<file path="src/rtl/uart_cmd_sequencer.sv">
// Opcode decoder and framed reply generator between UART RX, max-value cache and UART TX.
// Captures every requested channel first, then streams HDR, hi/lo pairs and an XOR checksum.
module uart_cmd_sequencer #(
   parameter int unsigned SEL_SETTLE = 2,
   parameter int unsigned TX_TIMEOUT = 1024,
   parameter logic [7:0]  HDR_BYTE   = 8'hA5,
   parameter logic [7:0]  NAK_BYTE   = 8'h15
) (
   input  logic       clk,
   input  logic       reset_b,
   input  logic [7:0] rx_data,
   input  logic       rx_ready,
   input  logic [9:0] max_value,
   input  logic       tx_ready,
   output logic [2:0] channel_sel,
   output logic [7:0] tx_data,
   output logic       tx_write_en,
   output logic       tx_en,
   output logic       busy,
   output logic       cmd_dropped,
   output logic       tx_timeout
);

   typedef enum logic [2:0] {
      IDLE, DECODE, SETTLE, CAPTURE, LOAD, STROBE, WAIT_ACCEPT, WAIT_DONE
   } state_t;

   localparam bit          NO_SETTLE   = (SEL_SETTLE <= 1);
   localparam logic [3:0]  SETTLE_LAST = (SEL_SETTLE > 1) ? 4'(SEL_SETTLE - 2) : 4'd0;
   localparam logic [15:0] TO_LAST     = 16'(TX_TIMEOUT - 1);

   state_t      state;
   logic [7:0]  opcode;
   logic        all_ch;
   logic [3:0]  idx;
   logic [3:0]  last_idx;
   logic [3:0]  settle_cnt;
   logic [15:0] wait_cnt;
   logic [7:0]  chk;
   logic [9:0]  hold [4];

   logic [3:0]  nidx;
   logic [1:0]  nch;
   logic [9:0]  nval;
   logic [7:0]  nbyte;
   logic [1:0]  ch_first;
   logic        is_single;

   assign ch_first  = opcode[1:0] - 2'd1;
   assign is_single = (opcode >= 8'd1) && (opcode <= 8'd4);
   assign nidx      = idx + 4'd1;

   // Byte following the one on tx_data: odd positions carry hi bits, even carry lo.
   always_comb begin
      nch   = all_ch ? idx[2:1] : channel_sel[1:0];
      nval  = hold[nch];
      nbyte = nval[7:0];
      if (nidx == last_idx)
         nbyte = chk;
      else if (nidx[0])
         nbyte = {6'b0, nval[9:8]};
   end

   always_ff @(posedge clk) begin
      if (!reset_b) begin
         state       <= IDLE;
         opcode      <= '0;
         all_ch      <= 1'b0;
         idx         <= '0;
         last_idx    <= '0;
         settle_cnt  <= '0;
         wait_cnt    <= '0;
         chk         <= '0;
         hold        <= '{default: '0};
         channel_sel <= '0;
         tx_data     <= '0;
         tx_write_en <= 1'b0;
         tx_en       <= 1'b0;
         busy        <= 1'b0;
         cmd_dropped <= 1'b0;
         tx_timeout  <= 1'b0;
      end else begin
         tx_write_en <= 1'b0;
         tx_en       <= 1'b0;
         tx_timeout  <= 1'b0;
         cmd_dropped <= rx_ready & busy;
         unique case (state)
            IDLE: begin
               if (rx_ready) begin
                  opcode <= rx_data;
                  busy   <= 1'b1;
                  state  <= DECODE;
               end
            end
            DECODE: begin
               chk        <= '0;
               idx        <= '0;
               settle_cnt <= '0;
               if (is_single) begin
                  all_ch      <= 1'b0;
                  last_idx    <= 4'd3;
                  channel_sel <= {1'b0, ch_first};
                  state       <= NO_SETTLE ? CAPTURE : SETTLE;
               end else if (opcode == 8'h0F) begin
                  all_ch      <= 1'b1;
                  last_idx    <= 4'd9;
                  channel_sel <= '0;
                  state       <= NO_SETTLE ? CAPTURE : SETTLE;
               end else begin
                  all_ch   <= 1'b0;
                  last_idx <= '0;
                  tx_data  <= NAK_BYTE;
                  state    <= LOAD;
               end
            end
            SETTLE: begin
               if (settle_cnt == SETTLE_LAST)
                  state <= CAPTURE;
               else
                  settle_cnt <= settle_cnt + 4'd1;
            end
            CAPTURE: begin
               hold[channel_sel[1:0]] <= max_value;
               chk <= chk ^ {6'b0, max_value[9:8]} ^ max_value[7:0];
               if (all_ch && channel_sel != 3'd3) begin
                  channel_sel <= channel_sel + 3'd1;
                  settle_cnt  <= '0;
                  state       <= NO_SETTLE ? CAPTURE : SETTLE;
               end else begin
                  tx_data <= HDR_BYTE;
                  state   <= LOAD;
               end
            end
            LOAD: begin
               if (tx_ready) begin
                  tx_write_en <= 1'b1;
                  tx_en       <= 1'b1;
                  state       <= STROBE;
               end
            end
            STROBE: begin
               wait_cnt <= 16'd1;
               state    <= WAIT_ACCEPT;
            end
            WAIT_ACCEPT: begin
               if (!tx_ready) begin
                  state <= WAIT_DONE;
               end else if (wait_cnt == TO_LAST) begin
                  tx_timeout <= 1'b1;
                  busy       <= 1'b0;
                  state      <= IDLE;
               end else begin
                  wait_cnt <= wait_cnt + 16'd1;
               end
            end
            WAIT_DONE: begin
               if (tx_ready) begin
                  if (idx == last_idx) begin
                     busy  <= 1'b0;
                     state <= IDLE;
                  end else begin
                     idx     <= nidx;
                     tx_data <= nbyte;
                     state   <= LOAD;
                  end
               end
            end
            default: state <= IDLE;
         endcase
      end
   end

endmodule

</file>
<file path="config.mk">
export PLATFORM = ihp-sg13g2
export DESIGN_NAME = uart_cmd_sequencer
export DESIGN_NICKNAME = d
export VERILOG_FILES = /design/src/rtl/uart_cmd_sequencer.sv
export SDC_FILE = /design/constraint.sdc
export NUM_CORES = 1
export LEC_CHECK = 0
export BUFFER_PORTS_ARGS = -buffer_cell sg13g2_buf_2
export CORE_MARGIN = 22
export CORE_UTILIZATION = 60
export DETAILED_ROUTE_END_ITERATION = 10
export PLACE_DENSITY = 0.93
export SLEW_MARGIN = 10
export SYNTH_ARGS = -nofsm -noshare
export SYNTH_HDL_FRONTEND = slang
export SYNTH_SLANG_ARGS = --single-unit
</file>
<file path="constraint.sdc">
create_clock -name clk -period 3.7 [get_ports clk]
set_input_delay 0.74 -clock clk [delete_from_list [all_inputs] [get_ports clk]]
set_output_delay 0.74 -clock clk [all_outputs]
set_load 0.02 [all_outputs]
</file>
==> metrics.md, run 1 <==
| Metric | Value |
|---|---|
| # setup viols final | 0 |
| Worst Path Required | 3910 ps |
| Fin crit period | 1770 ps |
| Top cells by area, synth | dfrbpq_1, a21oi_1, nand2_1, nand2b_1, nor2_1 |
| Filler cells | 781 |
| CTS tree | done |
| Final worst slack | 1930 ps |
| CP arrival | 1970 ps |
| Failing checks | fanout limit |
| Fin. Hold Viols | 0 |
| Final net count | 802 |
| Diodes inserted | 0 |
| Clock buffer count from CTS | 17 |
| Run status | finished, violations left |
| Vias in the first global route | 4715 |
| Clk_skew | 2.97 ps |
| Cell variety after synth | 36 |
| Worst Path Max Fanout | 8 |
| GP Congestion | 0.496 |
| DRT Pass-1 Iters | 4 |
| Initial antenna violation count | 0 |
| Leakage | 378 nW |
| Total GRT Usage | 8.44% |
| Initial Utilization | 61.2% |
| Worst vdd ir | 2770 µV |
| Ports | 38 |
| Post-CTS Hold Fix Bufs | 0 |
| 1st-iter DRT viols | 340 |
| Worst-Skew Late Latency | 340 ps |
| Seq/Total Area, Yosys | 48.4% |
| Post-DR vias/cell | 6.21 |
| Pre-CTS setup slack | 1770 ps |
| Post-Syn Area | 10200 µm² |
| Post-synth top area share | 48.4% |
| Post-CTS Setup Inserts | 0 |
| GRT Residual Overflow | 0 |
| Port Buffers | 37 |
| Largest net degree at the start of global routing | 17 |
| Leading area contributor after synthesis | dfrbpq_1 |
| Post-DR wirelength/cell | 23.9 µm |
| Die width | 175 µm |
| Synth Area per Inst | 16.3 µm² |
| CP Launch Type | flop |
| Mapped Cells | 628 |
| CTS clk-pin slew, worst paths | 40 ps |
| Num rows | 34 |
| # Taps | 0 |
| Max Fclk | 0.566 GHz |
| Tcrit/Tclk final | 47.8% |
| RSZ-0062 raised after global routing | no |
| H-tree depth | 4 |
| First-pass GRT wire length | 30000 µm |
| Prevailing post-synth register cell | dfrbpq_1 |
| Rel. slew slack | 81.7% |
| DR vias | 4901 |
| CTS Buffer Depth | 2 |
| Total of max-cap violations | 0 |
| Layout cell share with drive strength beyond 1 | 7.48% |
| Die area | 30500 µm² |
| Routed Antenna Nets | 0 |
| Chip Height | 175 µm |
| CTS resizes | 0 |
| Crit. End Element | flop |
| Detailed Place HPWL | 14600 µm |
| Final Max Tran Viols | 0 |
| HP Class | reg -> reg |
| Synth-to-layout area growth | 13.3% |
| Critical path type | reg -> reg |
| Routed WL | 18900 µm |
| Clock sink count | 101 |
| TNS Setup | 0 ps |
| Register bit count reported by yosys | 101 |
| Core area | 16700 µm² |
| Pins over their fanout limit | 1 |
| PD cells | 234 nW/µm² |
| YS warnings | 1 |
| CTS root buf | buf_4 |
| Worst slew pin tran | 458 ps |
| DRC viols | 0 |
## cells by family after synthesis
kind of cell,synth area share [%]
compound gates,12.5
other cells,0.0710
flops,48.4
xor+xnor,3.27
buf+inv,5.77
mux,5.27
simple gates,24.7
## flip-flops by register name, indices dropped and copies added, names as in the netlist
name / flops
settle_cnt: 4
tx_timeout: 1
chk: 8
cmd_dropped: 1
tx_en: 1
busy: 1
wait_cnt: 16
tx_data: 8
last_idx: 3
idx: 4
channel_sel: 3
opcode: 8
hold: 40
state: 3
## Yosys cell counts, drive strengths merged, types with 10 or more instances
| cell type | instances |
|---|---|
| nand2b | 50 |
| buf | 53 |
| a21oi | 70 |
| nand4 | 10 |
| nor4 | 10 |
| nor3 | 20 |
| o21ai | 28 |
| dfrbpq | 101 |
| inv | 14 |
| nor2 | 43 |
| xnor2 | 12 |
| mux2 | 15 |
| nand3 | 13 |
| a21o | 10 |
| xor2 | 11 |
| a22oi | 15 |
| nand2 | 71 |
| nor2b | 21 |
| and2 | 20 |
## metal layers
metal / GRT usage (%) / wire length [µm] / part of all wire (%)
Metal2: 23.3 / 10500 / 56
Metal5: 0 / 16 / 0.085
Metal3: 11.5 / 7140 / 38
Metal4: 0.386 / 1230 / 6.5
## worst paths after layout
path / from / end / slack, ps / cells past startpoint
worst max-delay path: state[2]$_SDFFE_PN0P_ / tx_data[5]$_SDFFE_PN0P_ / 1930 / 7
worst min-delay path: hold[26]$_SDFFE_PN0P_ / hold[26]$_SDFFE_PN0P_ / 310 / 2
worst max register to register: state[2]$_SDFFE_PN0P_ / tx_data[5]$_SDFFE_PN0P_ / 1930 / 7
worst min register to register: hold[26]$_SDFFE_PN0P_ / hold[26]$_SDFFE_PN0P_ / 310 / 2
## critical path: stages (launching register included)
cell and delay (ps):
dfrbpq_1 290, nand2b_2 180, nor2_1 130, buf_1 190, nand2b_1 130, nand4_1 360, or3_1 240, o21ai_1 100
## power by group
part,switching (W),internal [W]
combinational,0.000290,0.000193
clock,0.000269,0.000336
sequential,0.0000472,0.00158
## cells in the final DEF (no fill, tap or decap), types with 18 or more instances in the layout
cell / instances
nor2b_1: 21
nor2_1: 42
nand2_1: 71
inv_1: 25
buf_2: 37
a21oi_1: 70
nand2b_1: 49
o21ai_1: 28
tiehi: 101
and2_1: 20
dfrbpq_1: 101
nor3_1: 18
buf_1: 49
## layout make-up
cell class	instances	area, µm²	area share [%]
clock buffers	17	392	3.38
multi-input cells	459	4680	40.4
flip-flops and latches	101	4950	42.7
repair buffers	86	691	5.97
clock inverters	11	59.9	0.517
inverters	14	76.2	0.658
tie cells	101	733	6.33
## stage by stage
step | cell area [µm²] | utilization, % | total power [W] | hold WS, ps | std cells
4_1_cts | 11600 | 69.3 | 0.00271 | 308 | 789
2_1_floorplan | 10900 | - | 0.00200 | 276 | 728
3_5_place_dp | 11100 | 66.6 | 0.00211 | 298 | 761
5_1_grt | 11600 | 69.3 | 0.00281 | 325 | 789
6_report | 11600 | 69.3 | 0.00271 | 307 | 789
3_3_place_gp | 11100 | 66.6 | 0.00208 | 294 | 761
(Power assumes the default switching activity.)
==> inputs of run 2 (changes only) <==
Settings changed: CORE_UTILIZATION 60 to 55, PLACE_DENSITY 0.93 to 0.91.
Clock period 3.7 ns to 1.45 ns, I/O delays scaled along.
==> run 2 against run 1 <==
The flow still finishes with violations (fanout limit). Wire length rose by 5.5%. Fmax is 28% higher. Total power rose to 2.6 times the previous value. Register-to-register slack worse by 1900 ps. Largest power group unchanged. Cell area is 3.1% higher.
==> metrics.md, run 2 (synthesis gave the netlist of run 1 again) <==
| Metric | Value |
|---|---|
| Run status | finished, violations left |
| Failing checks | fanout limit |
| Internal power | 0.00544 W (+160%) |
| Die width | 180 µm (+3.3%) |
| Critical path type | reg -> reg |
| Layout cell share with drive strength beyond 1 | 9.27% (+1.8 points) |
| Final Power | 0.00703 W (+160%) |
| Crit. End Element | flop |
| Final Max Tran Viols | 0 (unchanged) |
| Max Fclk | 0.724 GHz (+28%) |
| Die area | 32500 µm² (+6.8%) |
| Cell count along the critical path | 8 (+1) |
| Pre-CTS setup slack | 55.6 ps (-1710 ps) |
| CTS clk-pin slew, worst paths | 40 ps (about the same) |
| # Taps | 0 (unchanged) |
| CP Launch Type | flop |
| Most common cell after layout, fill and taps aside | tiehi |
| Core area | 18000 µm² (+7.5%) |
| Top reg by flops | hold |
| Total GRT Usage | 8.06% (-0.38 points) |
| Delay-heaviest family, CP | simple AND/OR/NAND/NOR gates |
| DRT Pass-1 Iters | 5 (+1) |
| Fin crit period | 1380 ps (-386 ps) |
| Routed WL | 19900 µm (+5.5%) |
| Psw | 0.00159 W (+160%) |
| Leakage | 442 nW (+17%) |
| R2r setup slk | 70 ps (-1860 ps) |
| Placed Cells | 783 (+2.9%) |
| # setup viols final | 0 (unchanged) |
| Most frequent cells in the layout | tiehi, dfrbpq_1, nand2_1 |
| Combinational share of power | 19.2% (+1.4 points) |
| Clock buffer count from CTS | 17 (unchanged) |
| H-tree depth | 4 (unchanged) |
| CTS Buffer Depth | 2 (unchanged) |
| Worst vdd ir | 7970 µV (+190%) |
| Clk_skew | 3.25 ps (+0.277 ps) |
| Tcrit/Tclk final | 95.3% (+48 points) |
| Crit-path cells | nor2b_1, a22oi_1, o21ai_1, buf_1, buf_1, and3_1, nor4_1, nor3_1 |
| PD cells | 589 nW/µm² (+150%) |
| Filler cells | 844 (+8.1%) |
| Fin. Hold Viols | 0 (unchanged) |
| Routed Antenna Nets | 0 (unchanged) |
| CP peak stage delay | 250 ps (-110 ps) |
| DRC viols | 0 (unchanged) |
| Final worst slack | 68.0 ps (-1860 ps) |
| Pins over their fanout limit | 1 (unchanged) |
| Clock share of power | 22.0% (-0.3 points) |
| CP arrival | 1590 ps (-380 ps) |
| Num rows | 35 (+2.9%) |
| GP Congestion | 0.491 (-1.1%) |
| Worst slew pin tran | 263 ps (-195 ps) |
| Synth-to-layout area growth | 16.8% |
| Max FFs per register | 40 (unchanged) |
| Worst Path Max Fanout | 6 (-2) |
| Top flop regs | hold: 40 flops, wait_cnt: 16 flops |
| TNS Setup | 0 ps (unchanged) |
| HP Class | in -> reg |
| CTS tree | done |
| Worst hold stages | 2 (unchanged) |
| Final net count | 833 (+3.9%) |
| Worst Path Required | 1660 ps (-2250 ps) |
| First-pass GRT wire length | 31300 µm (+4.5%) |
| Ports | 38 (unchanged) |
| Slowest cell on the critical path | o21ai_1 |
| Total of max-cap violations | 0 (unchanged) |
| Switching share of power | 22.6% (+0.25 points) |
| Post-CTS Hold Fix Bufs | 0 (unchanged) |
| Port Buffers | 37 (unchanged) |
| Post-DR vias/cell | 6.23 (+0.30%) |
| 1st-iter DRT viols | 382 (+12%) |
| Rel. slew slack | 89.5% (+7.8 points) |
| R2R depth | 8 (+1) |
| CTS root buf | buf_4 |
| Total buffers and inverters traversed by the critical path | 2 (+1) |
| Detailed Place HPWL | 15300 µm (+4.8%) |
| Diodes inserted | 0 (unchanged) |
| Critical Path Most Common Cell | buf_1 |
| Initial antenna violation count | 0 (unchanged) |
| Reg power frac | 58.8% (-1.1 points) |
| Worst-Skew Late Latency | 340 ps (about the same) |
| DR vias | 5109 (+4.2%) |
| Clock sink count | 101 (unchanged) |
| Post-DR wirelength/cell | 24.3 µm (+1.5%) |
| Initial Utilization | 56.9% (-4.3 points) |
| Chip Height | 180 µm (+3.3%) |
| Largest net degree at the start of global routing | 17 (unchanged) |
| Vias in the first global route | 4856 (+3.0%) |
| Final cell count without fillers | 820 (+3.9%) |
| GRT Residual Overflow | 0 (unchanged) |
==> run 2: per-layer routing <==
layer	GRT usage [%]	vias up	wire length [µm]
Metal5	0	-	0
Metal4	0.315	0	1300
Metal3	10.9	260	7760
Metal2	22.4	2333	10800
Metal1	-	2516	-
==> run 2: timing repair <==
item | in CTS | in global routing
hold endpoints to repair | 0 | 0
setup buffers | 0 | 9
endpoints found under the setup margin | 0 | 11
resized for setup | 0 | 6
==> run 2: worst reg2reg max path: cells and delay by family, from the launching register on <==
kind	cells	stage delay, ps
AO/OA/AOI/OAI	2	340
flip-flops	1	240
AND/OR/NAND/NOR	4	430
buffers and inverters	2	230
==> run 2: layout make-up <==
type / count / area (µm²) / area share, %
inverters: 14 / 76.2 / 0.638
repair buffers: 117 / 1050 / 8.75
clock buffers: 17 / 392 / 3.28
clock inverters: 11 / 59.9 / 0.502
flip-flops and latches: 101 / 4950 / 41.5
multi-input cells: 459 / 4680 / 39.2
tie cells: 101 / 733 / 6.14
==> run 2: worst paths after layout <==
check,end,startpoint
setup / recovery,tx_data[4]$_SDFFE_PN0P_,last_idx[0]$_SDFFE_PN0P_
setup reg to reg,tx_data[4]$_SDFFE_PN0P_,last_idx[0]$_SDFFE_PN0P_
hold / removal,cmd_dropped$_SDFF_PN0_,rx_ready
hold reg to reg,tx_data[7]$_SDFFE_PN0P_,tx_data[7]$_SDFFE_PN0P_
==> run 2: power by group through the flow <==
stage,logic [W],clock network [W],registers (W)
final,0.00135,0.00155,0.00413
after global routing,0.00145,0.00166,0.00415
after CTS,0.00127,0.00158,0.00413
after detailed placement,0.00126,0,0.00417
after global placement,0.00121,0,0.00416
after floorplan,0.000963,0,0.00415
==> run 2: stage by stage <==
step	util [%]	instance area (µm²)	hold slack, ps
after floorplan	-	10900	276
after global placement	63.4	11400	273
after detailed placement	63.4	11400	291
after CTS	65.9	11800	108
after global routing	66.4	11900	97.8
final	66.4	11900	122
==> inputs of run 3 (changes only) <==
Settings changed: REMOVE_ABC_BUFFERS set to 1.
==> run 3 against run 2 <==
The run still ends with fanout limit unresolved. Largest cell class unchanged. Final cell count decreased by 0.49%. Critical path type is now reg -> out. Die area unchanged. Critical endpoint is now channel_sel[1]. Wire length fell by 2.3%. Cell area down 0.79%. Total power is 0.12% lower. Largest power group unchanged.
==> metrics.md, run 3 (synthesis gave the netlist of run 1 again) <==
| Metric | Value |
|---|---|
| CTS root buf | buf_4 |
| Clock sink count | 101 (unchanged) |
| Die width | 180 µm (unchanged) |
| Max FFs per register | 40 (unchanged) |
| Top flop regs | hold: 40 flops, wait_cnt: 16 flops |
| Vias in the first global route | 4932 (+1.6%) |
| Top reg by flops | hold |
| Post-DR wirelength/cell | 23.8 µm (-1.8%) |
| DRC viols | 0 (unchanged) |
| Clock buffer count from CTS | 17 (unchanged) |
| Max Fclk | 0.739 GHz (+2.2%) |
| First-pass GRT wire length | 31600 µm (+0.76%) |
| Worst vdd ir | 9140 µV (+15%) |
| Final net count | 829 (-0.48%) |
| Most frequent cells in the layout | tiehi, dfrbpq_1, nand2_1 |
| Worst Path Required | 1160 ps (-500 ps) |
| Leakage | 448 nW (+1.3%) |
| Crit-path cells | buf_1, buf_1, buf_2 |
| Total of max-cap violations | 0 (unchanged) |
| Placed Cells | 782 (-0.13%) |
| CTS tree | done |
| Detailed Place HPWL | 15400 µm (+0.70%) |
| Worst-Skew Late Latency | 340 ps (about the same) |
| Core area | 18000 µm² (unchanged) |
| Largest net degree at the start of global routing | 17 (unchanged) |
| Final cell count without fillers | 816 (-0.49%) |
| RSZ-0062 raised after global routing | yes |
| Routed Antenna Nets | 0 (unchanged) |
| Initial Utilization | 56.9% (unchanged) |
| Crit. End Element | primary output |
| DRT Pass-1 Iters | 4 (-1) |
| HP Class | in -> reg |
| Critical Path Most Common Cell | buf_1 |
| Failing checks | fanout limit |
| Rel. slew slack | 86.4% (-3.1 points) |
| Ports | 38 (unchanged) |
| Initial antenna violation count | 0 (unchanged) |
| Die area | 32500 µm² (unchanged) |
| Routed WL | 19400 µm (-2.3%) |
| Synth-to-layout area growth | 15.8% |
| # setup viols final | 0 (unchanged) |
| GP Congestion | 0.517 (+5.4%) |
| Num rows | 35 (unchanged) |
| Worst Path Max Fanout | 8 (+2) |
| Worst slew pin tran | 341 ps (+77.0 ps) |
| Port Buffers | 37 (unchanged) |
| Fin crit period | 1350 ps (-29.4 ps) |
| Fin. Hold Viols | 0 (unchanged) |
| CP arrival | 1060 ps (-530 ps) |
| CP peak stage delay | 210 ps (-40 ps) |
| GRT Residual Overflow | 0 (unchanged) |
| Layout cell share with drive strength beyond 1 | 9.19% (-0.077 points) |
| H-tree depth | 4 (unchanged) |
| Chip Height | 180 µm (unchanged) |
| Slowest cell on the critical path | dfrbpq_1 |
| Tcrit/Tclk final | 93.3% (-2.0 points) |
| CP Launch Type | flop |
| CTS Buffer Depth | 2 (unchanged) |
| Final Max Tran Viols | 0 (unchanged) |
| Run status | finished, violations left |
| Clk_skew | 7.92 ps (+4.67 ps) |
| Pre-CTS setup slack | 14.0 ps (-41.6 ps) |
| Final worst slack | 97.5 ps (+29.4 ps) |
| PD cells | 593 nW/µm² (+0.68%) |
| DR vias | 5015 (-1.8%) |
| 1st-iter DRT viols | 303 (-21%) |
| Post-CTS Hold Fix Bufs | 0 (unchanged) |
| Pins over their fanout limit | 1 (unchanged) |
| Total GRT Usage | 8.14% (+0.077 points) |
| Most common cell after layout, fill and taps aside | tiehi |
| Critical path type | reg -> out |
| Filler cells | 842 (-0.24%) |
| # Taps | 0 (unchanged) |
| WHS | 119 ps (-3.86 ps) |
| Post-DR vias/cell | 6.15 (-1.4%) |
| CTS clk-pin slew, worst paths | 40 ps (about the same) |
| Diodes inserted | 0 (unchanged) |
-- run 3: changes by cell type in the layout (fill, tap and decap cells not counted) --
cell,before,now
buf_8,22,17
buf_2,42,45
nor4_2,1,2
nor4_1,9,8
mux2_1,13,15
buf_1,66,64
and3_1,8,7
nor2b_1,21,20
nor2b_2,0,1
mux2_2,2,0
and3_2,0,1
-- run 3: per-stage QoR --
step | util, % | TNS [ps] | cell area, µm² | power, W
after floorplan | - | -3400 | 10400 | 0.00497
after detailed placement | 63.0 | 0 | 11300 | 0.00543
after global routing | 65.9 | -29.6 | 11800 | 0.00730
after CTS | 65.5 | 0 | 11800 | 0.00698
after global placement | 63.0 | 0 | 11300 | 0.00538
final | 65.9 | 0 | 11800 | 0.00702
-- run 3: layer usage --
metal / vias up / track usage (%) / wire (µm)
Metal5: - / 0 / 14
Metal4: 3 / 0.151 / 1000
Metal3: 202 / 12.3 / 8180
Metal2: 2303 / 21.1 / 10200
Metal1: 2507 / - / -
-- run 3: worst paths after layout --
kind                                from                     end  slack (ps)  depth (start not counted)
min reg2reg            busy$_SDFFE_PN0P_  cmd_dropped$_SDFF_PN0_         300                          1
max          channel_sel[1]$_SDFFE_PN0P_          channel_sel[1]         100                          3
min                             rx_ready  cmd_dropped$_SDFF_PN0_         120                          2
max reg2reg        state[1]$_SDFFE_PN0P_   hold[14]$_SDFFE_PN0P_         100                          7
-- run 3: worst max-delay path: cells and delay by family (launching register included) --
kind                   cells  cell delay (ps)
buffers and inverters      3              520
flip-flops                 1              210
-- run 3: final cells by class --
cell class / instances / area, µm² / area share, %
clock buffers: 17 / 392 / 3.31
clock inverters: 11 / 59.9 / 0.506
inverters: 14 / 76.2 / 0.643
tie cells: 101 / 733 / 6.19
repair buffers: 113 / 940 / 7.94
multi-input cells: 459 / 4690 / 39.6
flip-flops and latches: 101 / 4950 / 41.8
-- run 3: power by group --
group          internal (W)  total [W]  switching (W)
clock              0.000856    0.00156       0.000699
sequential          0.00402    0.00415       0.000122
combinational      0.000556    0.00132       0.000765
-- run 3: repair_timing --
action                     4_1_cts  5_1_grt
setup buffers                    0        7
setup endpoints to repair        3       37
pin swaps                        0        5
resized for setup                1        3
